## src/rtl/mult_share_pkg.sv

```systemverilog
// Shared types and helpers for the shared shift-and-add multiplier scheduler.
// Holds the scheduler state enum, default widths and the round-robin picker.
package mult_share_pkg;

    localparam int M_DEF  = 8;
    localparam int N_DEF  = 8;
    localparam int R_DEF  = 4;
    localparam int MAX_R  = 32;
    localparam int MAX_RW = 5;

    typedef enum logic [1:0] {
        IDLE,
        BUSY,
        DONE
    } state_t;

    // First set bit of valid, searching ptr, ptr+1, ... wrapping at r.
    // Returns -1 when no bit below r is set. ptr must be < r.
    function automatic int rr_next(
        input logic [MAX_R-1:0] valid,
        input int               ptr,
        input int               r
    );
        int idx;
        rr_next = -1;
        // Walk downwards so the smallest offset is the last one written.
        for (int k = MAX_R - 1; k >= 0; k--) begin
            if (k < r) begin
                idx = ptr + k;
                if (idx >= r) idx = idx - r;
                if (valid[MAX_RW'(idx)]) rr_next = idx;
            end
        end
    endfunction

endpackage

```

## src/rtl/shift_add_mult_core.sv

```systemverilog
// Iterative shift-and-add multiplier datapath, one multiplier bit per clock.
// Ports: clk, rst, start (load operands), a, b, done (last bit this cycle), product.
module shift_add_mult_core #(
    parameter int M = 8,
    parameter int N = 8
) (
    input  logic           clk,
    input  logic           rst,
    input  logic           start,
    input  logic [M-1:0]   a,
    input  logic [N-1:0]   b,
    output logic           done,
    output logic [M+N-1:0] product
);

    localparam int CW = (N > 1) ? $clog2(N) : 1;

    logic [M+N-1:0] acc;
    logic [M+N-1:0] a_sh;
    logic [N-1:0]   b_q;
    logic [CW-1:0]  cnt;
    logic           running;

    // High on the edge that consumes the final multiplier bit.
    assign done    = running && (cnt == CW'(N - 1));
    assign product = acc;

    always_ff @(posedge clk) begin
        if (rst) begin
            acc     <= '0;
            a_sh    <= '0;
            b_q     <= '0;
            cnt     <= '0;
            running <= 1'b0;
        end else if (start) begin
            acc     <= '0;
            a_sh    <= {{N{1'b0}}, a};
            b_q     <= b;
            cnt     <= '0;
            running <= 1'b1;
        end else if (running) begin
            // a_sh always equals A << cnt, so no barrel shifter is needed.
            if (b_q[cnt]) acc <= acc + a_sh;
            a_sh <= a_sh << 1;
            if (done) begin
                cnt     <= '0;
                running <= 1'b0;
            end else begin
                cnt <= cnt + 1'b1;
            end
        end
    end

endmodule

```

## src/rtl/mult_share_scheduler.sv

```systemverilog
// Round-robin scheduler sharing one shift-and-add multiplier among R requesters.
// Ports: req_valid/req_a/req_b/req_ready per requester; res_* tagged result; busy.
module mult_share_scheduler
    import mult_share_pkg::*;
#(
    parameter  int M    = M_DEF,
    parameter  int N    = N_DEF,
    parameter  int R    = R_DEF,
    localparam int ID_W = $clog2(R)
) (
    input  logic              clk,
    input  logic              rst,
    input  logic [R-1:0]      req_valid,
    input  logic [R*M-1:0]    req_a,
    input  logic [R*N-1:0]    req_b,
    output logic [R-1:0]      req_ready,
    output logic              res_valid,
    input  logic              res_ready,
    output logic [ID_W-1:0]   res_id,
    output logic [M+N-1:0]    res_product,
    output logic              busy
);

    state_t          state_q;
    state_t          state_d;
    logic [ID_W-1:0] rr_ptr_q;
    logic [ID_W-1:0] id_q;
    logic [ID_W-1:0] grant;
    logic            any_valid;
    logic            start;
    int              pick;

    logic [M-1:0]    a_arr [R];
    logic [N-1:0]    b_arr [R];

    logic            core_done;
    logic [M+N-1:0]  core_product;

    always_comb begin
        for (int k = 0; k < R; k++) begin
            a_arr[k] = req_a[k*M +: M];
            b_arr[k] = req_b[k*N +: N];
        end
    end

    always_comb begin
        pick      = rr_next(MAX_R'(req_valid), int'(rr_ptr_q), R);
        any_valid = (pick >= 0);
        grant     = any_valid ? ID_W'(pick) : '0;
    end

    // Accept only from IDLE; the handshake edge is the start edge.
    assign start = (state_q == IDLE) && any_valid;

    always_comb begin
        req_ready = '0;
        if (start) req_ready[grant] = 1'b1;
    end

    always_comb begin
        state_d = state_q;
        unique case (state_q)
            IDLE:    if (start) state_d = BUSY;
            BUSY:    if (core_done) state_d = DONE;
            DONE:    if (res_ready) state_d = IDLE;
            default: state_d = IDLE;
        endcase
    end

    always_ff @(posedge clk) begin
        if (rst) begin
            state_q  <= IDLE;
            rr_ptr_q <= '0;
            id_q     <= '0;
        end else begin
            state_q <= state_d;
            if (start) id_q <= grant;
            // Pointer moves past the owner only once its result is taken.
            if (state_q == DONE && res_ready) begin
                if (id_q == ID_W'(R - 1)) rr_ptr_q <= '0;
                else                      rr_ptr_q <= id_q + 1'b1;
            end
        end
    end

    shift_add_mult_core #(
        .M (M),
        .N (N)
    ) u_core (
        .clk     (clk),
        .rst     (rst),
        .start   (start),
        .a       (a_arr[grant]),
        .b       (b_arr[grant]),
        .done    (core_done),
        .product (core_product)
    );

    // The core accumulator is frozen outside BUSY, so it serves as the
    // result holding register while DONE waits on res_ready.
    assign busy        = (state_q != IDLE);
    assign res_valid   = (state_q == DONE);
    assign res_id      = res_valid ? id_q : '0;
    assign res_product = res_valid ? core_product : '0;

endmodule
```

## config.mk

```make
export PLATFORM = ihp-sg13g2
export DESIGN_NAME = mult_share_scheduler
export DESIGN_NICKNAME = d
export VERILOG_FILES = /design/src/rtl/mult_share_pkg.sv /design/src/rtl/shift_add_mult_core.sv /design/src/rtl/mult_share_scheduler.sv
export SDC_FILE = /design/constraint.sdc
export NUM_CORES = 1
export LEC_CHECK = 0
export BUFFER_PORTS_ARGS = -buffer_cell sg13g2_buf_1
export CELL_PAD_IN_SITES_DETAIL_PLACEMENT = 1
export CELL_PAD_IN_SITES_GLOBAL_PLACEMENT = 1
export CORE_MARGIN = 18
export CORE_UTILIZATION = 43
export DETAILED_ROUTE_END_ITERATION = 12
export HOLD_SLACK_MARGIN = 0.03
export PLACE_DENSITY = 0.93
export SYNTH_ARGS = -nofsm -noshare
export SYNTH_HDL_FRONTEND = slang
export SYNTH_SLANG_ARGS = --single-unit
```

## constraint.sdc

```tcl
create_clock -name clk -period 1.7 [get_ports clk]
set_input_delay 0.085 -clock clk [delete_from_list [all_inputs] [get_ports clk]]
set_output_delay 0.085 -clock clk [all_outputs]
set_load 0.1 [all_outputs]
```

==> results of run 1 <==
-- critical path: cells and delay by family, from the launching register on --
kind | cells | cell delay (ps)
buf+inv | 1 | 110
xor+xnor | 1 | 170
compound gates | 3 | 320
simple gates | 7 | 840
flops | 1 | 240
-- logic make-up after synthesis --
| logic type | share of synthesized area, % |
|---|---|
| xor gates and xnor gates | 7.10 |
| other | 0.115 |
| and+or+nand+nor | 25.5 |
| buffers and inverters | 6.04 |
| muxes | 12.0 |
| AOI/OAI and AO/OA | 10.6 |
| DFF | 38.6 |
-- Yosys cell counts (all sizes together), types with 4 or more instances --
cell type,number
nor2,73
dfrbpq,50
a21oi,43
nand2,41
buf,32
and2,22
xnor2,21
mux4,18
o21ai,18
nor2b,17
inv,11
xor2,10
or2,8
nand3,6
nor3,6
nor4,5
a22oi,4
mux2,4
-- stage by stage --
step	TNS, ps	worst slack [ps]
detailed placement	-32.5	-23.3
global route	-1260	-207
global placement	0	96.7
finish	-200	-115
floorplan	-79.9	-40.2
CTS	-2.73	-2.73
-- sequential cells by signal, indices dropped and copies added (netlist names) --
name            flops
state_q             2
id_q                2
u_core.b_q          8
u_core.cnt          3
u_core.product     16
u_core.running      1
rr_ptr_q            2
u_core.a_sh        16
-- power by group through the flow --
stage / Clock [uW] / Combinational, uW / Sequential [uW]
6_report: 480 / 301 / 1650
5_1_grt: 534 / 331 / 1660
4_1_cts: 490 / 288 / 1650
3_5_place_dp: 0 / 286 / 1680
3_3_place_gp: 0 / 273 / 1670
2_1_floorplan: 0 / 220 / 1660
-- layer usage --
metal / GRT usage [%] / share of wire, % / wire length (um)
Metal2: 20.6 / 54 / 8090
Metal3: 12.3 / 44 / 6640
Metal4: 0.111 / 2.2 / 337
Metal5: 0 / 0 / 0
-- how the worst max path moves through the flow --
| stage | startpoint | end | cells after the start |
|---|---|---|---|
| floorplan | state_q[1]$_SDFFE_PP0P_ | req_ready[0] | 5 |
| global placement | u_core.a_sh[0]$_SDFFE_PP0P_ | u_core.product[15]$_SDFFE_PP0P_ | 11 |
| detailed placement | u_core.a_sh[1]$_SDFFE_PP0P_ | u_core.product[15]$_SDFFE_PP0P_ | 11 |
| CTS | u_core.a_sh[1]$_SDFFE_PP0P_ | u_core.product[15]$_SDFFE_PP0P_ | 11 |
| global route | u_core.a_sh[5]$_SDFFE_PP0P_ | u_core.product[15]$_SDFFE_PP0P_ | 13 |
| finish | u_core.a_sh[5]$_SDFFE_PP0P_ | u_core.product[15]$_SDFFE_PP0P_ | 12 |
-- cell type report --
| class | count | area [um2] |
|---|---|---|
| clock inverters | 6 | 32.7 |
| clock buffers | 9 | 131 |
| flip-flops and latches | 50 | 2460 |
| repair buffers | 147 | 1130 |
| multi-input cells | 315 | 3540 |
| tie cells | 50 | 363 |
| fillers | 1048 | 6450 |
| inverters | 11 | 59.9 |
-- repair_timing --
action                     CTS  global route
gates resized for setup      2            13
setup buffers                4            14
pin swaps                    6            13
setup endpoints to repair    5            11
gates cloned                 0             0
==> metrics.cfg, run 1 <==
[status]
run_status = complete, but fails checks
failed_checks = negative setup slack

[flow_run]
max-cap-violations = 0

[worst_setup_path]
worst-r2r-cell-count = 12
rr_startpoint = u_core.a_sh[5]$_SDFFE_PP0P_
path_max_fanout = 5
timing.critical_path.slowest_cell_delay_ps = 240
data_required_time_of_the_worst_path_ps = 1810
worst_setup_path_start_kind = flop
worst-r2r-setup-slack_ps = -110
crit-reg2reg-capture = u_core.product[15]$_SDFFE_PP0P_
crit_path_end_kind = flop
crit_type = flop to flop
crit_chain = xor2_1, nand3_1, buf_4, or4_1, nand3_1, a21oi_2, a21oi_2, nor3_2, nor3_2, nor4_2, o21ai_1, nand4_1
critical_path.slowest_cell = sg13g2_dfrbpq_1
cp.arrival_ps = 1920

[clock_tree]
post_cts_hold_buffer_count = 0
cts-root-to-sink-buffers = 2
root_buffer = sg13g2_buf_4
cts_made_buffers = 9
cts_sinks = 50
cts_tree = done
h-tree-depth = 3
clkLatencyLatePin_ps = 240
clkSlewWorstSetupHoldPaths_ps = 50

[floorplanning]
core.rowCount = 31
tapCellCount = 0
starting_density_of_the_core_pct = 44.7
io_pins = 95
die-area_um2 = 24800
die_w_um = 157
floorplan.core_area_um2 = 14200
floorplan.die.height_um = 157

[route]
avgRoutedWirePerCell_um = 25.6
post_drt_via_cell_ratio = 5.72
detailedRoute.firstPassIterationCount = 4
drt-initial-drc-count = 199
detail_route.drc_violations = 0
via_count = 3364
wirelength_um = 15100
antenna_violating_nets_post_route = 0

[layout]
final_layout_size_suffix_gt1_share_pct = 8.67
layout_commonest_cell = sg13g2_buf_1
syn_to_final_growth_pct = 21.8
most-common-layout-cells = sg13g2_buf_1 (127), sg13g2_nor2_1 (72), sg13g2_tiehi (50)
final_net_count = 655
instances_no_fill = 588
diodes = 0
utilization_after_layout_pct = 54.5
layout.cell_area.non_filler_um2 = 7720

[pwr]
netSwitchingPower_uw = 462
internal-power_uw = 1970
power.share.switching_pct = 19.0
pwr-share-seq_pct = 67.9
vdd_drop_max_mv = 6.99
cellLeakagePower_uw = 0.365
combinationalPowerShare_pct = 12.4
p_clk_share_pct = 19.7
cellPowerDensity_nw_per_um2 = 315
power_uw = 2440

[placement]
place_inst = 555
port_buffers = 94
hpwl_um = 11700
post_dp_cell_area_um2 = 7350
gpl.final_weighted_congestion = 0.622

[timing]
max_clock_freq_mhz = 551
slew_violations = 0
fin_worst_hold_slack_ps = 49.5
pin_slew_with_the_least_headroom_to_its_limit_ps = 496
post-route-worst-setup-slack_ps = -115
rsz0062_at_grt = yes
setup_viol_count_final = 4
max-slew-margin-rel_pct = 80.2
number_of_max_fanout_violations_in_the_final_report = 0
post-route-period-util_pct = 107
timing_hold_violations_final = 0
finClkSkew_ps = 5.78
final_min_period_ps = 1810

[worst_hold_path]
hold_depth = 2
worstHoldStart = rst
worst_hold_path_type = input pin to flop
timing.hold.worst_endpoint = state_q[1]$_SDFFE_PP0P_

[yosys]
synth_area_um2 = 6340
postSynthCellCount = 409
yosysTopAreaCellShare_pct = 38.6
synthesis.area_per_instance_um2 = 15.5
ys_warn_count = 1
ys_seq_elements = 50
most_area_consuming_cells_after_synthesis = sg13g2_dfrbpq_1 (39%), sg13g2_mux4_1 (11%), sg13g2_nor2_1 (8.4%)
yosysSeqAreaShare_pct = 38.6
synthDistinctLibCells = 37
dominantRegCellSynth = sg13g2_dfrbpq_1
yosysTopAreaCell = sg13g2_dfrbpq_1

[global_routing]
number_of_global_route_vias_before_repair = 3475
grt_start_max_net_pins = 9
track_usage_pct = 8.02
first_pass_grt_wire_length_um = 22800
globalRouteOverflowTotal = 0
grt_antenna_before_repair = 0

Power figures use the tool's default switching activity.
==> run 2: changes to the inputs <==
CAP_MARGIN = 20   (was not set)
SYNTH_HIERARCHICAL = 1   (was not set)
==> run 2 against run 1 <==
- the run still ends with negative setup slack unresolved
- setup slack got worse by 64 ps
- clock skew about the same
- maximum frequency fell by 3.4%
- register-to-register slack worse by 60 ps
- via count increased by 13%
- critical path type unchanged
- die area up 3.9%
- final area rose by 9.8%
- clock power up 2%
- largest cell class unchanged
- sequential share of layout area decreased by 2.8 points
==> metrics.cfg, run 2 <==
[timing]
rsz0062_at_grt = yes
pin_slew_with_the_least_headroom_to_its_limit_ps = 433
finClkSkew_ps = 5.78
number_of_max_fanout_violations_in_the_final_report = 0
final_min_period_ps = 1880
post-route-worst-setup-slack_ps = -178
timing_hold_violations_final = 0
max-slew-margin-rel_pct = 82.7
setup_viol_count_final = 8
slew_violations = 0
max_clock_freq_mhz = 532
post-route-period-util_pct = 110
totalNegativeSetupSlack_ps = -940

[route]
detailedRoute.firstPassIterationCount = 6
route.layer.metal2.wl_um = 9510
detail_route.drc_violations = 0
wirelength_um = 16900
avgRoutedWirePerCell_um = 25.5
antenna_violating_nets_post_route = 0
via_count = 3797
metal3WireLength_um = 6750
post_drt_via_cell_ratio = 5.74
drt-initial-drc-count = 198
route.metal4.wl_um = 626

[clock_tree]
cts_made_buffers = 9
clkSlewWorstSetupHoldPaths_ps = 50
root_buffer = sg13g2_buf_4
post_cts_hold_buffer_count = 0
h-tree-depth = 3
cts-root-to-sink-buffers = 2
cts_sinks = 50
cts_tree = done
clkLatencyLatePin_ps = 240

[global_routing]
track_usage_pct = 8.80
gr-usage-metal2_pct = 24.1
grt_start_max_net_pins = 9
grt.metal4_usage_pct = 0.0530
number_of_global_route_vias_before_repair = 3972
first_pass_grt_wire_length_um = 26400
top_usage_layer = Metal2
grt_antenna_before_repair = 0
globalRouteOverflowTotal = 0
globalRoutemetal3Util_pct = 12.5

[layout]
layout.cell_area.non_filler_um2 = 8480
final_layout_size_suffix_gt1_share_pct = 11.6
layout_commonest_cell = sg13g2_buf_1
instances_no_fill = 662
syn_to_final_growth_pct = 27.4
most-common-layout-cells = sg13g2_buf_1 (153), sg13g2_tiehi (50), sg13g2_nor2_1 (47)
final_net_count = 728
diodes = 0

[yosys]
postSynthCellCount = 433
yosysSeqAreaShare_pct = 36.8
ys_seq_elements = 50
synthesis.area_per_instance_um2 = 15.4
synth_most_common_cell = sg13g2_nor2_1
netlist_top_cells_count = sg13g2_nor2_1 (52), sg13g2_dfrbpq_1 (50), sg13g2_a21oi_1 (46), sg13g2_nand2_1 (43)
dominantRegCellSynth = sg13g2_dfrbpq_1
synthDistinctLibCells = 38
yosysTopAreaCell = sg13g2_dfrbpq_1
most_area_consuming_cells_after_synthesis = sg13g2_dfrbpq_1 (37%), sg13g2_mux4_1 (10%), sg13g2_a21oi_1 (6.3%)
yosysTopAreaCellShare_pct = 36.8
ys_warn_count = 4
synth_area_um2 = 6660

[placement]
post_dp_cell_area_um2 = 8020
gpl.final_weighted_congestion = 0.619
pre_cts_slack_ps = -147
port_buffers = 94
place_inst = 623
hpwl_um = 13500

[status]
failed_checks = negative setup slack
run_status = complete, but fails checks

[worst_setup_path]
path_max_fanout = 6
crit_path_end_kind = flop
crit-reg2reg-capture = u_core/product[15]$_SDFFE_PP0P_
worst-r2r-setup-slack_ps = -180
worstSetupStartpoint = u_core/product[1]$_SDFFE_PP0P_
crit_type = flop to flop
worst-r2r-cell-count = 12
timing.critical_path.slowest_cell_delay_ps = 270
critical_path.slowest_cell = sg13g2_or4_1
critPathCapture = u_core/product[15]$_SDFFE_PP0P_
data_required_time_of_the_worst_path_ps = 1820
worst_setup_path_start_kind = flop
cp.arrival_ps = 2000
crit_chain = a22oi_1, buf_2, nor3_2, or4_1, buf_2, a221oi_1, o21ai_1, nand4_1, or4_1, nand4_1, mux2_1, mux2_1
rr_startpoint = u_core/product[1]$_SDFFE_PP0P_

[floorplanning]
io_pins = 95
die-area_um2 = 25700
floorplan.core_area_um2 = 15000
starting_density_of_the_core_pct = 44.4
die_w_um = 160
floorplan.die.height_um = 160
core.rowCount = 32
tapCellCount = 0

[flow_run]
max-cap-violations = 0

[pwr]
vdd_drop_max_mv = 3.58
power_uw = 2480
cellPowerDensity_nw_per_um2 = 293
cellLeakagePower_uw = 0.366

[worst_hold_path]
worst_hold_path_type = input pin to flop

==> run 2: kinds of logic (layout without fill, tap and decap cells) <==
logic type | after synthesis | count (layout) | share of synthesized area (%)
flip-flops | 50 | 50 | 36.8
multiplexers | 23 | 23 | 11.7
other | 2 | 50 | 0.218
AND/OR/NAND/NOR | 205 | 205 | 27.0
XOR/XNOR | 27 | 27 | 5.89
AO/OA/AOI/OAI | 88 | 88 | 13.4
buffers and inverters | 38 | 219 | 5.04
==> run 2: per-stage QoR <==
stage / hold WS (ps) / utilization, %
final: 78.9 / 56.6
after global routing: 69.6 / 56.6
after CTS: 74.2 / 55.5
after detailed placement: 308 / 53.6
after global placement: 294 / 53.6
after floorplan: 138 / -
==> run 2: cell type report <==
cell class / count / area, um2
sequential: 50 / 2470
tie: 50 / 363
multi-input combinational: 343 / 3940
inverter: 15 / 81.6
clock inverter: 6 / 32.7
clock buffer: 10 / 138
timing repair buffer: 188 / 1460
fill: 1104 / 6500
==> run 2: worst min-delay path by stage <==
stage | cells past startpoint | slack (ps) | end | from
floorplan | 1 | 140 | id_q[0]$_SDFFE_PP0P_ | rst
global placement | 2 | 290 | u_core/b_q[4]$_SDFFE_PP0P_ | u_core/b_q[4]$_SDFFE_PP0P_
detailed placement | 2 | 310 | u_core/b_q[6]$_SDFFE_PP0P_ | u_core/b_q[6]$_SDFFE_PP0P_
CTS | 3 | 70 | state_q[1]$_SDFFE_PP0P_ | res_ready
global route | 3 | 70 | state_q[1]$_SDFFE_PP0P_ | res_ready
finish | 3 | 80 | state_q[1]$_SDFFE_PP0P_ | res_ready
==> run 2: power by group <==
| group | switching, uW | internal (uW) |
|---|---|---|
| Clock | 278 | 213 |
| Sequential | 21.7 | 1630 |
| Combinational | 178 | 162 |
| Total | 477 | 2010 |
==> run 2: worst max-delay path: cells and delay by family, from the launching register on <==
kind / cells / cell delay, ps
and+or+nand+nor: 5 / 580
muxes: 2 / 330
buffers and inverters: 2 / 260
AOI/OAI and AO/OA: 3 / 410
DFF: 1 / 200
==> run 2: per-layer routing <==
layer,vias up,part of all wire [%]
Metal1,1970,-
Metal2,1711,56
Metal3,116,40
Metal4,0,3.7
Metal5,-,0
==> run 2: repair_timing <==
item,4_1_cts,5_1_grt
setup buffers,14,19
gates resized for setup,9,20
setup endpoints to repair,8,12
pin swaps,5,38
cloned,0,0
endpoints found under the hold margin,0,0
